`src/rtl/vga_sync_gen.sv`:
```
`default_nettype none
// ============================================================================
// Module      : vga_sync_gen
// Description : 640x480@60 VGA raster timing (counters, sync, blank, strobes).
// Revision    : 1.0 - initial release
// ============================================================================
module vga_sync_gen #(
  parameter int H_VISIBLE       = 640,
  parameter int H_FRONT         = 16,
  parameter int H_SYNC          = 96,
  parameter int H_BACK          = 48,
  parameter int V_VISIBLE       = 480,
  parameter int V_FRONT         = 10,
  parameter int V_SYNC          = 2,
  parameter int V_BACK          = 33,
  parameter int SYNC_ACTIVE_LOW = 1
) (
  input  logic       i_Clk,
  input  logic       i_Rst_n,
  output logic       o_HSync,
  output logic       o_VSync,
  output logic       o_HBlank,
  output logic       o_VBlank,
  output logic       o_HReset,
  output logic       o_VReset,
  output logic [9:0] o_Col,
  output logic [9:0] o_Row
);

  localparam int   c_H_TOTAL  = H_VISIBLE + H_FRONT + H_SYNC + H_BACK;
  localparam int   c_V_TOTAL  = V_VISIBLE + V_FRONT + V_SYNC + V_BACK;
  localparam logic c_SYNC_ON  = (SYNC_ACTIVE_LOW != 0) ? 1'b0 : 1'b1;

  localparam logic [9:0] c_H_LAST   = 10'(c_H_TOTAL - 1);
  localparam logic [9:0] c_V_LAST   = 10'(c_V_TOTAL - 1);
  localparam logic [9:0] c_HS_START = 10'(H_VISIBLE + H_FRONT);
  localparam logic [9:0] c_HS_END   = 10'(H_VISIBLE + H_FRONT + H_SYNC);
  localparam logic [9:0] c_VS_START = 10'(V_VISIBLE + V_FRONT);
  localparam logic [9:0] c_VS_END   = 10'(V_VISIBLE + V_FRONT + V_SYNC);

  logic [9:0] r_h, r_v;
  logic [9:0] w_h_next, w_v_next;
  logic       w_h_wrap;
  logic       w_hsync, w_vsync, w_hblank, w_vblank, w_hreset, w_vreset;

  // Decodes use next-state counters so the registered outputs line up with o_Col/o_Row.
  always_comb begin
    w_h_wrap = (r_h == c_H_LAST);
    w_h_next = w_h_wrap ? 10'd0 : r_h + 10'd1;
    w_v_next = r_v;
    if (w_h_wrap) begin
      w_v_next = (r_v == c_V_LAST) ? 10'd0 : r_v + 10'd1;
    end
    w_hblank = (w_h_next >= 10'(H_VISIBLE));
    w_vblank = (w_v_next >= 10'(V_VISIBLE));
    w_hsync  = ((w_h_next >= c_HS_START) && (w_h_next < c_HS_END)) ? c_SYNC_ON : ~c_SYNC_ON;
    w_vsync  = ((w_v_next >= c_VS_START) && (w_v_next < c_VS_END)) ? c_SYNC_ON : ~c_SYNC_ON;
    w_hreset = (w_h_next == c_H_LAST);
    w_vreset = (w_h_next == c_H_LAST) && (w_v_next == c_V_LAST);
  end

  always_ff @(posedge i_Clk or negedge i_Rst_n) begin
    if (!i_Rst_n) begin
      r_h      <= 10'd0;
      r_v      <= 10'd0;
      o_HSync  <= ~c_SYNC_ON;
      o_VSync  <= ~c_SYNC_ON;
      o_HBlank <= 1'b0;
      o_VBlank <= 1'b0;
      o_HReset <= 1'b0;
      o_VReset <= 1'b0;
    end else begin
      r_h      <= w_h_next;
      r_v      <= w_v_next;
      o_HSync  <= w_hsync;
      o_VSync  <= w_vsync;
      o_HBlank <= w_hblank;
      o_VBlank <= w_vblank;
      o_HReset <= w_hreset;
      o_VReset <= w_vreset;
    end
  end

  assign o_Col = r_h;
  assign o_Row = r_v;

endmodule
`default_nettype wire
```
`config.mk`:
```
export PLATFORM = ihp-sg13g2
export DESIGN_NAME = vga_sync_gen
export DESIGN_NICKNAME = d
export VERILOG_FILES = /design/src/rtl/vga_sync_gen.sv
export SDC_FILE = /design/constraint.sdc
export NUM_CORES = 1
export LEC_CHECK = 0
export BUFFER_PORTS_ARGS = -buffer_cell sg13g2_buf_2
export CORE_MARGIN = 24
export CORE_UTILIZATION = 40
export DETAILED_ROUTE_END_ITERATION = 12
export GPL_ROUTABILITY_DRIVEN = 0
export MAX_ROUTING_LAYER = Metal4
export PLACE_DENSITY_LB_ADDON = 0.12
export SETUP_SLACK_MARGIN = 0.2
export SKIP_LAST_GASP = 1
export SLEW_MARGIN = 15
export SYNTH_ARGS = -nofsm -noshare
export SYNTH_HDL_FRONTEND = slang
export SYNTH_SLANG_ARGS = --single-unit
```
`constraint.sdc`:
```
create_clock -name i_Clk -period 3.8 [get_ports i_Clk]
set_clock_uncertainty 0.2 [all_clocks]
set_input_delay 0.38 -clock i_Clk [delete_from_list [all_inputs] [get_ports i_Clk]]
set_output_delay 0.38 -clock i_Clk [all_outputs]
set_load 0.02 [all_outputs]
```
; ---- Word level (Yosys, flattened, before mapping)
; Index checks and enable logic that the tools add are counted.
[op_classes]
eq_ne = 4
muxes = 5
addsub = 2
reduce_logical = 3
order_cmp = 6
[ops]
columns = op, count
row1 = == test 10 bit (second input constant), 4
row2 = 2-to-1 mux 10 bit, 3
row3 = adder 10 x 1 -> 10 bit (second input constant), 2
row4 = greater-or-equal comparator 10 bit (second input constant), 2
row5 = greater-or-equal comparator 10 x 9 -> 1 bit (second input constant), 2
row6 = less-than comparator 10 bit (second input constant), 1
row7 = less-than comparator 10 x 9 -> 1 bit (second input constant), 1
row8 = logical AND 1 bit, 3
row9 = 2-to-1 mux 1 bit, 2
[word_totals]
word_cells = 28
out_inout_bits = 26
in_bits = 2
regBits = 26

; ---- Longest topological paths before layout
; Gate-level depths: netlist of the first run.
[logic_depth]
ltp_word = 6
ltp_mapped = 7
depth_no_buf = 5

; ---- Least setup slack after synthesis of the first run
; No wires, ideal clock.
[synth_timing]
path_kind = register to register
startpoint = reg r_h[6] (netlist: o_Col[6])
endpoint = reg o_VReset
path_buffers = 2
path_stages_with_launch = 8
setup_ns = 0.135
synth_period_minus_slack_ns = 1.409
slack_ns = 2.391
t_arrival_ns = 1.074
required_ns = 3.465
cell_sequence = dfrbpq_1 > or2_1 > buf_4 > nor4_2 > and2_1 > buf_8 > mux2_1 > nor4_2
[synth_via]
elab_chain_len = 4
word_cells_on_any_way = 7
classes_between = add/sub: 1 / eq/ne: 3 / mux: 2 / reduce/logical: 1
[synth_rtl]
columns = item, line
row1 = start: declaration, 41  ; logic [9:0] r_h, r_v;
row2 = start signal: assignment, 73  ; r_h <= w_h_next;
row3 = adder 10 x 1 -> 10 bit / == test 10 bit (equally long branches), "49, 48"
row4 = 2-to-1 mux 10 bit (on tied branches), "49, 51"
row5 = == test 10 bit, 59  ; w_vreset = (w_h_next == c_H_LAST) && (w_v_next == c_V_LAST);
row6 = logical AND 1 bit (*), 59
row7 = via w_vreset, 44  ; logic w_hsync, w_vsync, w_hblank, w_vblank, w_hreset, w_vreset;
row8 = end signal: assignment, 80  ; o_VReset <= w_vreset;
row9 = end: declaration, 25  ; output logic o_VReset,
; Mark *: on every way through the listed nets, which the timed path passes. The rest lies on a longest branch.

; ---- Worst setup path in the final report of the first run
[layout_timing]
startpoint = reg r_h[0] (netlist: o_Col[0])
endpoint = reg o_VSync
[layout_via]
elab_chain_len = 5
word_cells_on_any_way = 6
classes_between = order compare: 2 / eq/ne: 1 / mux: 2 / reduce/logical: 1
[layout_rtl]
columns = item, line
row1 = == test 10 bit (*), 48  ; w_h_wrap = (r_h == c_H_LAST);
row2 = 2-to-1 mux 10 bit (*), 51  ; if (w_h_wrap) begin
row3 = via w_v_next[2], 42  ; logic [9:0] w_h_next, w_v_next;
row4 = greater-or-equal comparator 10 x 9 -> 1 bit / less-than comparator 10 x 9 -> 1 bit (equally long branches), 57  ; w_vsync = ((w_v_next >= c_VS_START) && (w_v_next < c_VS_END)) ? c_SYNC_ON : ~c_SYNC_ON;
row5 = logical AND 1 bit (*), 57
row6 = 2-to-1 mux 1 bit (*), 57
row7 = end signal: assignment, 67  ; o_VSync <= ~c_SYNC_ON;
row8 = end signal: assignment, 76  ; o_VSync <= w_vsync;
row9 = end: declaration, 21  ; output logic o_VSync,
; Marks and branches as above.

==> flow_summary.yaml, run 1 <==
clocking:
  holdBufCountCts: 0
  max-clock-path-buffers: 2
  clock_sinks: 26
  cts_tree: "done"
  clock_transition_at_the_registers_of_the_reported_paths_ns: 0.05
  clock_latency_late_sink_ns: 0.19
  cts_buffers: 5
  cts_repair_resize_count: 0
  clock_tree.root_cell: "buf_4"
  cts.repair_timing.setup_buffer_count: 0
  cts_max_level: 2
synthesis:
  dominantRegCellSynth: "dfrbpq_1"
  synth.yosys.seq_area_share_pct: 49.41
  syn-mean-instance-area_um2: 16.96
  post_synth_num_cell_types: 30
  ys_ff_latch: 26
  netlist_area_before_placement_um2: 2578
  synth_mux_area_share_pct: 0.7038
  synth_warnings: 1
  dominant_combinational_cell_family_by_area_after_synthesis: "simple AND/OR/NAND/NOR gates"
  syn-num-nets: 154
  synthesis.instances: 152
  synth-xor-area-share_pct: 7.319
  synthSimpleGateAreaFrac_pct: 28.29
  synth_compound_gate_area_share_pct: 8.649
sta:
  slew_viol_final: 0
  tightest_slew_ns: 0.2333
  layout_worst_path_cycle_share_pct: 41.58
  setup-tns-final_ns: 0
  max_freq_mhz: 633.0
  headroom_to_the_max_slew_limit_pct: 90.70
  final.setup.worst_slack_ns: 2.220
  final_setup_viols: 0
  rsz0062_at_grt: "no"
  fanout_violations: 0
  layout_min_cycle_time_ns: 1.580
  final-hold-violation-count: 0
critical_path:
  rr_startpoint: "o_Col[0]"
  destination_of_the_critical_timing_path: "o_VSync"
  critical_path_arrival_ns: 1.44
  timing.critical_path.fanout_max: 8
  critical_path.startpoint: "o_Col[0]"
  crit_type: "reg2reg"
  critical-path-max-stage-delay_ns: 0.30
  critical_path_required_ns: 3.66
  worstReg2RegEnd: "o_VSync"
  top_delay_family_on_crit_path: "simple AND/OR/NAND/NOR gates"
  worstRegToRegCells: 6
  cp-start-kind: "flop"
  critical_path_buf_inv_count: 1
  ff2ff_setup_slack_ns: 2.22
  setup.worst_path.end_class: "flop"
  critical-path-slowest-cell: "or4_1"
  worstPathCellList: "nand4_1, buf_1, or4_1, nor2_2, a22oi_1, nor4_2"
  timing.critical_path.depth: 6
power_and_ir_drop:
  vdd_ir_drop_max_mv: 1.372
  leakage_nw: 205.5
  fin_total_pwr_w: 0.0004748
  power.density_cell_area_nw_per_um2: 164.7
run_status:
  outcome: "completed"
global_route:
  global_route.overflow_total: 0
  track_usage_pct: 5.782
  largest_net_degree_at_the_start_of_global_routing: 9
  antenna_found_initial: 0
  vias_in_the_first_global_route: 1221
  global_route_wire_length_before_repair_um: 7596
layout:
  fillerInstances: 381
  fin_area_um2: 2883
  layout-area-overhead-vs-synth_pct: 11.82
  final_layout_size_suffix_gt1_share_pct: 20.21
  diodes: 0
  number_of_nets_in_the_final_layout: 190
  finalCoreUtilization_pct: 47.57
floorplanning:
  number_of_top_level_pins: 28
  fp.coreArea_um2: 6060
  die-height_um: 128.3
  number_of_standard_cell_rows_in_the_floorplan: 20
  design.die.area_um2: 16460
  start_util_pct: 42.54
  fp.dieW_um: 128.3
  nWellTaps: 0
placement:
  place_hpwl_um: 3763
  number_of_port_buffers: 27
  placed_cell_area_um2: 2800
  place_ws_ns: 2.236
drt:
  remaining_number_of_nets_flagged_by_the_antenna_check_after_routing: 0
  routed_wl_um: 4715
  vias_per_cell: 6.213
  drc: 0
  wl_per_cell_um: 25.08
  drt_iter0_markers: 144
  drt-pass1-iter-count: 4
  via_count: 1168
flow_run:
  maxCapViolations: 0
worst_hold_path:
  min_delay_path_class: "reg2reg"
[per-stage QoR]
| stage | std cells | hold WS, ns |
|---|---|---|
| after floorplan | 152 | 0.1330 |
| after global placement | 181 | 0.1007 |
| after detailed placement | 181 | 0.09870 |
| after CTS | 188 | 0.1200 |
| after global routing | 188 | 0.1340 |
| final | 188 | 0.1139 |
[power by group]
| group | internal (W) | switching, W |
|---|---|---|
| clock network | 0.0000502 | 0.0000556 |
| logic | 0.000000740 | 0.00000348 |
| registers | 0.000365 | 0 |
[cells in the mapped netlist (all sizes together), types with 4 or more instances]
master  number  area [µm²]
nor4         7       119.8
xor2         5       72.58
and2         5       45.36
a21oi        6       54.43
nand4        4       43.55
nand2       16       116.1
a22oi        5       54.24
a21o         5       63.50
dfrbpq      26        1274
o21ai        4       36.29
nor2        15       112.5
buf          5       74.39
xnor2        8       116.1
inv         13       70.76
nor3         5       45.36
[worst min path at each step]
stage | slack, ns | end | cells after the start | startpoint
2_1_floorplan | 0.13 | o_Row[8] | 1 | o_Row[8]
3_3_place_gp | 0.10 | o_Row[8] | 1 | o_Row[8]
3_5_place_dp | 0.1 | o_Row[8] | 1 | o_Row[8]
4_1_cts | 0.12 | o_Row[8] | 1 | o_Row[8]
5_1_grt | 0.13 | o_Row[8] | 1 | o_Row[8]
6_report | 0.11 | o_Row[8] | 1 | o_Row[8]
[sequential cells by signal (all words and copies together), names as in the netlist]
signal,count
o_HSync,1
o_HReset,1
o_VSync,1
o_HBlank,1
o_Col,10
o_Row,10
o_VBlank,1
o_VReset,1
[layer usage]
metal   wire [µm]  track usage (%)
Metal2       2370            9.799
Metal3       2289            7.138
Metal4         55                0
Metal5          0                -
[cells by family after synthesis]
family / after synthesis
AOI/OAI and AO/OA: 21
xor gates and xnor gates: 13
buffers and inverters: 18
DFF: 26
muxes: 1
and+or+nand+nor: 73
[cell usage in the layout, fill, tap and decap left out, types with 6 or more instances in the layout]
| master | n |
|---|---|
| dfrbpq_1 | 26 |
| nand2_1 | 16 |
| xnor2_1 | 8 |
| buf_2 | 27 |
| nor2_1 | 14 |
| inv_1 | 15 |
| a21oi_1 | 6 |
| buf_1 | 7 |
[final cells by class]
cell class	count	area, µm²	area share (%)
clock inverter	2	10.89	0.3776
multi-input combinational	108	1159	40.21
clock buffer	5	72.58	2.517
sequential	26	1274	44.18
timing repair buffer	34	295.7	10.26
inverter	13	70.76	2.454
Power figures use the tool's default switching activity.
==> run 2: changes to the inputs <==
==> constraint.sdc (replaced) <==
create_clock -name i_Clk -period 1.3 [get_ports i_Clk]
set_clock_uncertainty 0.2 [all_clocks]
set_input_delay 0.13 -clock i_Clk [delete_from_list [all_inputs] [get_ports i_Clk]]
set_output_delay 0.13 -clock i_Clk [all_outputs]
set_load 0.02 [all_outputs]
==> run 2 against run 1 <==
Compared with the run above:
- the run now ends with negative setup slack unresolved
- sequential share of layout area down 6.8 points
- highest routed layer unchanged
- maximum frequency grew 19%
- total power increased to 3.0 times the previous value
- count of clock-buffer cells in the layout up 1
- non-clock buffer count increased by 48
- wire length is 9.7% higher
- global-route usage rose by 0.52 points
- critical path type unchanged
- sequential cell count unchanged
- final cell count grew 26%
- die area unchanged
- cell area grew 20%
- critical endpoint is now o_VBlank
==> flow_summary.yaml, run 2 (same netlist as run 1, synthesis figures left out) <==
global_route:
  global_route_wire_length_before_repair_um: 8301
  antenna_found_initial: 0
  track_usage_pct: 6.303
  largest_net_degree_at_the_start_of_global_routing: 9
  global_route.overflow_total: 0
  vias_in_the_first_global_route: 1403
power_and_ir_drop:
  p_int_w: 0.001228
  share_seq_of_total_power_pct: 75.7
  p_comb_share_pct: 1.1
  sw_frac_of_total_pct: 12.97
  power.density_cell_area_nw_per_um2: 408.6
  vdd_ir_drop_max_mv: 5.593
  power_spent_charging_and_discharging_nets_w: 0.0001831
  power_frac_clock_pct: 23.2
  leakage_nw: 180.2
layout:
  fin_area_um2: 3455
  layout-area-overhead-vs-synth_pct: 33.99
  diodes: 0
  number_of_nets_in_the_final_layout: 238
  finalNonFillerCells: 237
  commonest_non_fill_non_tap_cells_in_the_layout: "buf_1, buf_2, dfrbpq_1, inv_1, nand2_1"
  final_layout_size_suffix_gt1_share_pct: 34.18
drt:
  drc: 0
  via_count: 1314
  wl_per_cell_um: 21.82
  drt-pass1-iter-count: 4
  vias_per_cell: 5.544
  remaining_number_of_nets_flagged_by_the_antenna_check_after_routing: 0
  routed_wl_um: 5171
  drt_iter0_markers: 63
sta:
  layout_min_cycle_time_ns: 1.332
  final.setup.worst_slack_ns: -0.03205
  final_setup_viols: 6
  slew_viol_final: 0
  final-hold-violation-count: 0
  headroom_to_the_max_slew_limit_pct: 91.07
  tightest_slew_ns: 0.2240
  max_freq_mhz: 750.7
  setup-tns-final_ns: -0.1009
  layout_worst_path_cycle_share_pct: 102.5
  fanout_violations: 0
  rsz0062_at_grt: "yes"
critical_path:
  cp-start-kind: "flop"
  worstReg2RegEnd: "o_VBlank"
  critical-path-slowest-cell: "dfrbpq_2"
  timing.critical_path.fanout_max: 6
  ff2ff_setup_slack_ns: -0.03
  worstPathCellList: "nand4_1, buf_8, nor4_2, buf_1, buf_2, a21o_1, a22oi_1"
  critical-path-max-stage-delay_ns: 0.19
  critical_path_arrival_ns: 1.21
  crit_type: "reg2reg"
  worstRegToRegCells: 7
  rr_startpoint: "o_Col[3]"
  critical_path_required_ns: 1.18
  setup.worst_path.end_class: "flop"
worst_hold_path:
  hold_path_end: "o_Row[0]"
  hp-start: "o_Row[0]"
  whs_path_depth: 1
  min_delay_path_class: "reg2reg"
floorplanning:
  fp.dieW_um: 128.3
  die-height_um: 128.3
  number_of_standard_cell_rows_in_the_floorplan: 20
  number_of_top_level_pins: 28
  design.die.area_um2: 16460
  start_util_pct: 42.54
  nWellTaps: 0
  fp.coreArea_um2: 6060
run_status:
  failing_checks: "negative setup slack"
  outcome: "complete, but fails checks"
clocking:
  cts_max_level: 2
  clock_transition_at_the_registers_of_the_reported_paths_ns: 0.05
  cts_buffers: 5
  max-clock-path-buffers: 2
  cts_tree: "done"
  clock_tree.root_cell: "buf_4"
  clock_sinks: 26
  clock_latency_late_sink_ns: 0.20
placement:
  place_ws_ns: -0.09555
  placed_cells: 220
  number_of_port_buffers: 27
  place_hpwl_um: 4103
  placed_cell_area_um2: 3168
flow_run:
  maxCapViolations: 0
-- run 2: worst max-delay path by stage --
| stage | slack [ns] | to | cells past startpoint | start |
|---|---|---|---|---|
| after floorplan | -0.02 | o_Row[8] | 6 | o_Col[7] |
| after global placement | -0.04 | o_VReset | 6 | o_Col[3] |
| after detailed placement | -0.1 | o_VReset | 6 | o_Col[3] |
| after CTS | -0.04 | o_Row[7] | 6 | o_Col[0] |
| after global routing | -0.12 | o_VSync | 5 | o_Col[5] |
| final | -0.03 | o_VBlank | 7 | o_Col[3] |
-- run 2: through the flow --
step	total power, W	utilization (%)	hold WS [ns]
after global routing	0.001454	57.01	0.1772
after detailed placement	0.001097	52.28	0.1425
after global placement	0.001097	52.28	0.1486
after floorplan	0.001084	-	0.02701
final	0.001412	57.01	0.1577
after CTS	0.001424	55.45	0.1619
-- run 2: final cells by class --
| cell class | count | area [µm²] |
|---|---|---|
| clock buffers | 6 | 79.83 |
| inverters | 13 | 72.58 |
| flip-flops and latches | 26 | 1292 |
| multi-input cells | 108 | 1225 |
| clock inverters | 2 | 10.89 |
| fillers | 351 | 2605 |
| repair buffers | 82 | 774.7 |
-- run 2: critical path: cells and delay by family (launching register included) --
family / cells / cell delay [ns]
buffers and inverters: 3 / 0.34
AND/OR/NAND/NOR: 2 / 0.34
flip-flops: 1 / 0.19
AO/OA/AOI/OAI: 2 / 0.15
-- run 2: power by group through the flow --
stage	registers, W	clock network (W)	logic, W
2_1_floorplan	0.00108	0	0.0000000167
3_3_place_gp	0.00108	0	0.0000141
3_5_place_dp	0.00108	0	0.0000144
4_1_cts	0.00107	0.000340	0.0000162
5_1_grt	0.00107	0.000371	0.0000175
6_report	0.00107	0.000328	0.0000156
-- run 2: timing repair --
item / in CTS / in global routing
hold endpoints to repair: 1 / 0
resized for setup: 10 / 14
endpoints found under the setup margin: 21 / 23
setup buffers: 6 / 2
hold buffers: 1 / 0
pin swaps: 15 / 8
-- run 2: layer usage --
layer	wire, µm	vias to the layer above	track usage (%)	share of wire, %
Metal4	95	0	0	1.8
Metal1	-	717	-	-
Metal5	0	-	-	0
Metal2	2733	583	11.55	53
Metal3	2342	14	7.116	45
==> run 3: changes to the inputs <==
--- a/config.mk
+++ b/config.mk
@@ -6,12 +6,14 @@
 export NUM_CORES = 1
 export LEC_CHECK = 0
 export BUFFER_PORTS_ARGS = -buffer_cell sg13g2_buf_2
+export CAP_MARGIN = 20
 export CORE_MARGIN = 24
 export CORE_UTILIZATION = 40
 export DETAILED_ROUTE_END_ITERATION = 12
 export GPL_ROUTABILITY_DRIVEN = 0
 export MAX_ROUTING_LAYER = Metal4
 export PLACE_DENSITY_LB_ADDON = 0.12
+export RECOVER_POWER = 100
 export SETUP_SLACK_MARGIN = 0.2
 export SKIP_LAST_GASP = 1
 export SLEW_MARGIN = 15
==> run 3 against run 2 <==
Compared with the run above:
- the run still ends with negative setup slack unresolved
- combinational power about the same
- die area unchanged
- first-iteration DRC count up 3.2%
- maximum frequency about the same
- critical endpoint unchanged
==> flow_summary.yaml, run 3 (same netlist as run 1, synthesis figures left out) <==
run_status:
  outcome: "complete, but fails checks"
  failing_checks: "negative setup slack"
clocking:
  max-clock-path-buffers: 2
  cts_tree: "done"
  cts_max_level: 2
  cts_buffers: 5
  clock_transition_at_the_registers_of_the_reported_paths_ns: 0.05
  clock_tree.root_cell: "buf_4"
  clock_latency_late_sink_ns: 0.20
  clock_sinks: 26
critical_path:
  rr_startpoint: "o_Col[3]"
  worstPathCellList: "nand4_1, buf_8, nor4_2, buf_1, buf_2, a21o_1, a22oi_1"
  worstReg2RegEnd: "o_VBlank"
  critical_path_required_ns: 1.17
  critical_path_arrival_ns: 1.21
  critical_path_buf_inv_count: 3
  top_delay_family_on_crit_path: "simple AND/OR/NAND/NOR gates"
  worstRegToRegCells: 7
  cp-start-kind: "flop"
  ff2ff_setup_slack_ns: -0.03
  setup.worst_path.end_class: "flop"
  timing.critical_path.fanout_max: 6
  crit_type: "reg2reg"
  critical-path-max-stage-delay_ns: 0.19
  critical-path-slowest-cell: "dfrbpq_2"
  critical_path.startpoint: "o_Col[3]"
sta:
  headroom_to_the_max_slew_limit_pct: 90.94
  tightest_slew_ns: 0.2273
  rsz0062_at_grt: "yes"
  slew_viol_final: 0
  final-hold-violation-count: 0
  layout_worst_path_cycle_share_pct: 102.4
  whs_ns: 0.1592
  max_freq_mhz: 751.1
  final_setup_viols: 7
  final.setup.worst_slack_ns: -0.03139
  layout_min_cycle_time_ns: 1.331
  fanout_violations: 0
global_route:
  antenna_found_initial: 0
  global_route.overflow_total: 0
  global_route_wire_length_before_repair_um: 8301
  track_usage_pct: 6.303
  vias_in_the_first_global_route: 1403
  largest_net_degree_at_the_start_of_global_routing: 9
drt:
  via_count: 1306
  drt-pass1-iter-count: 4
  wl_per_cell_um: 21.63
  remaining_number_of_nets_flagged_by_the_antenna_check_after_routing: 0
  routed_wl_um: 5127
  vias_per_cell: 5.511
  drc: 0
  drt_iter0_markers: 65
layout:
  diodes: 0
  final_layout_size_suffix_gt1_share_pct: 21.10
  finalNonFillerCells: 237
  layout_commonest_cell: "buf_1"
  commonest_non_fill_non_tap_cells_in_the_layout: "buf_1, dfrbpq_1, inv_1, nand2_1"
  layout-area-overhead-vs-synth_pct: 30.68
  number_of_nets_in_the_final_layout: 238
  fin_area_um2: 3369
  fillerInstances: 369
worst_hold_path:
  min_delay_path_class: "reg2reg"
  hold_path_end: "o_Row[0]"
  hp-start: "o_Row[0]"
  whs_path_depth: 1
power_and_ir_drop:
  power.density_cell_area_nw_per_um2: 418.1
  sw_frac_of_total_pct: 12.83
  leakage_nw: 180.0
  vdd_ir_drop_max_mv: 3.381
  share_seq_of_total_power_pct: 75.8
  p_int_w: 0.001228
  power_frac_clock_pct: 23.1
  power_spent_charging_and_discharging_nets_w: 0.0001808
  p_comb_share_pct: 1.1
placement:
  place_hpwl_um: 4103
  placed_cell_area_um2: 3168
  placed_cells: 220
  number_of_port_buffers: 27
  place_ws_ns: -0.09555
floorplanning:
  start_util_pct: 42.54
  nWellTaps: 0
  number_of_top_level_pins: 28
  fp.dieW_um: 128.3
  fp.coreArea_um2: 6060
  die-height_um: 128.3
  number_of_standard_cell_rows_in_the_floorplan: 20
  design.die.area_um2: 16460
flow_run:
  maxCapViolations: 0
[run 3: timing repair]
action | 4_1_cts | 5_1_grt
endpoints found under the setup margin | 21 | 23
endpoints found under the hold margin | 1 | 0
setup buffers | 6 | 2
hold buffers | 1 | 0
pin swaps | 15 | 8
gates resized for setup | 10 | 14
[run 3: cell type report]
class / instances / area, µm² / share of cell area (%)
flip-flops and latches: 26 / 1292 / 38.34
multi-input cells: 108 / 1207 / 35.81
repair buffers: 82 / 707.6 / 21.00
clock buffers: 6 / 79.83 / 2.369
inverters: 13 / 72.58 / 2.154
clock inverters: 2 / 10.89 / 0.3231
[run 3: power by group through the flow]
stage | Clock, W | Sequential, W | Combinational (W)
final | 0.000325 | 0.00107 | 0.0000153
after floorplan | 0 | 0.00108 | 0.0000000167
after global routing | 0.000371 | 0.00107 | 0.0000171
after detailed placement | 0 | 0.00108 | 0.0000144
after CTS | 0.000340 | 0.00107 | 0.0000162
after global placement | 0 | 0.00108 | 0.0000141
[run 3: per-stage QoR]
| stage | power, W | utilization, % | TNS, ns |
|---|---|---|---|
| floorplan | 0.001084 | - | -0.04784 |
| global placement | 0.001097 | 52.28 | -0.06675 |
| detailed placement | 0.001097 | 52.28 | -0.2188 |
| CTS | 0.001424 | 55.45 | -0.1682 |
| global route | 0.001454 | 55.60 | -0.9740 |
| finish | 0.001409 | 55.60 | -0.1045 |
[run 3: how the worst max path moves through the flow]
stage | endpoint | slack, ns | cells after the start
4_1_cts | o_Row[7] | -0.04 | 6
6_report | o_VBlank | -0.03 | 7
2_1_floorplan | o_Row[8] | -0.02 | 6
3_5_place_dp | o_VReset | -0.1 | 6
5_1_grt | o_VSync | -0.12 | 5
3_3_place_gp | o_VReset | -0.04 | 6
[run 3: routing by layer]
metal	routed length [µm]	share of wire (%)	vias up	global-route usage [%]
Metal1	-	-	716	-
Metal2	2733	53	574	11.55
Metal3	2279	44	16	7.116
Metal4	114	2.2	0	0
Metal5	0	0	-	-
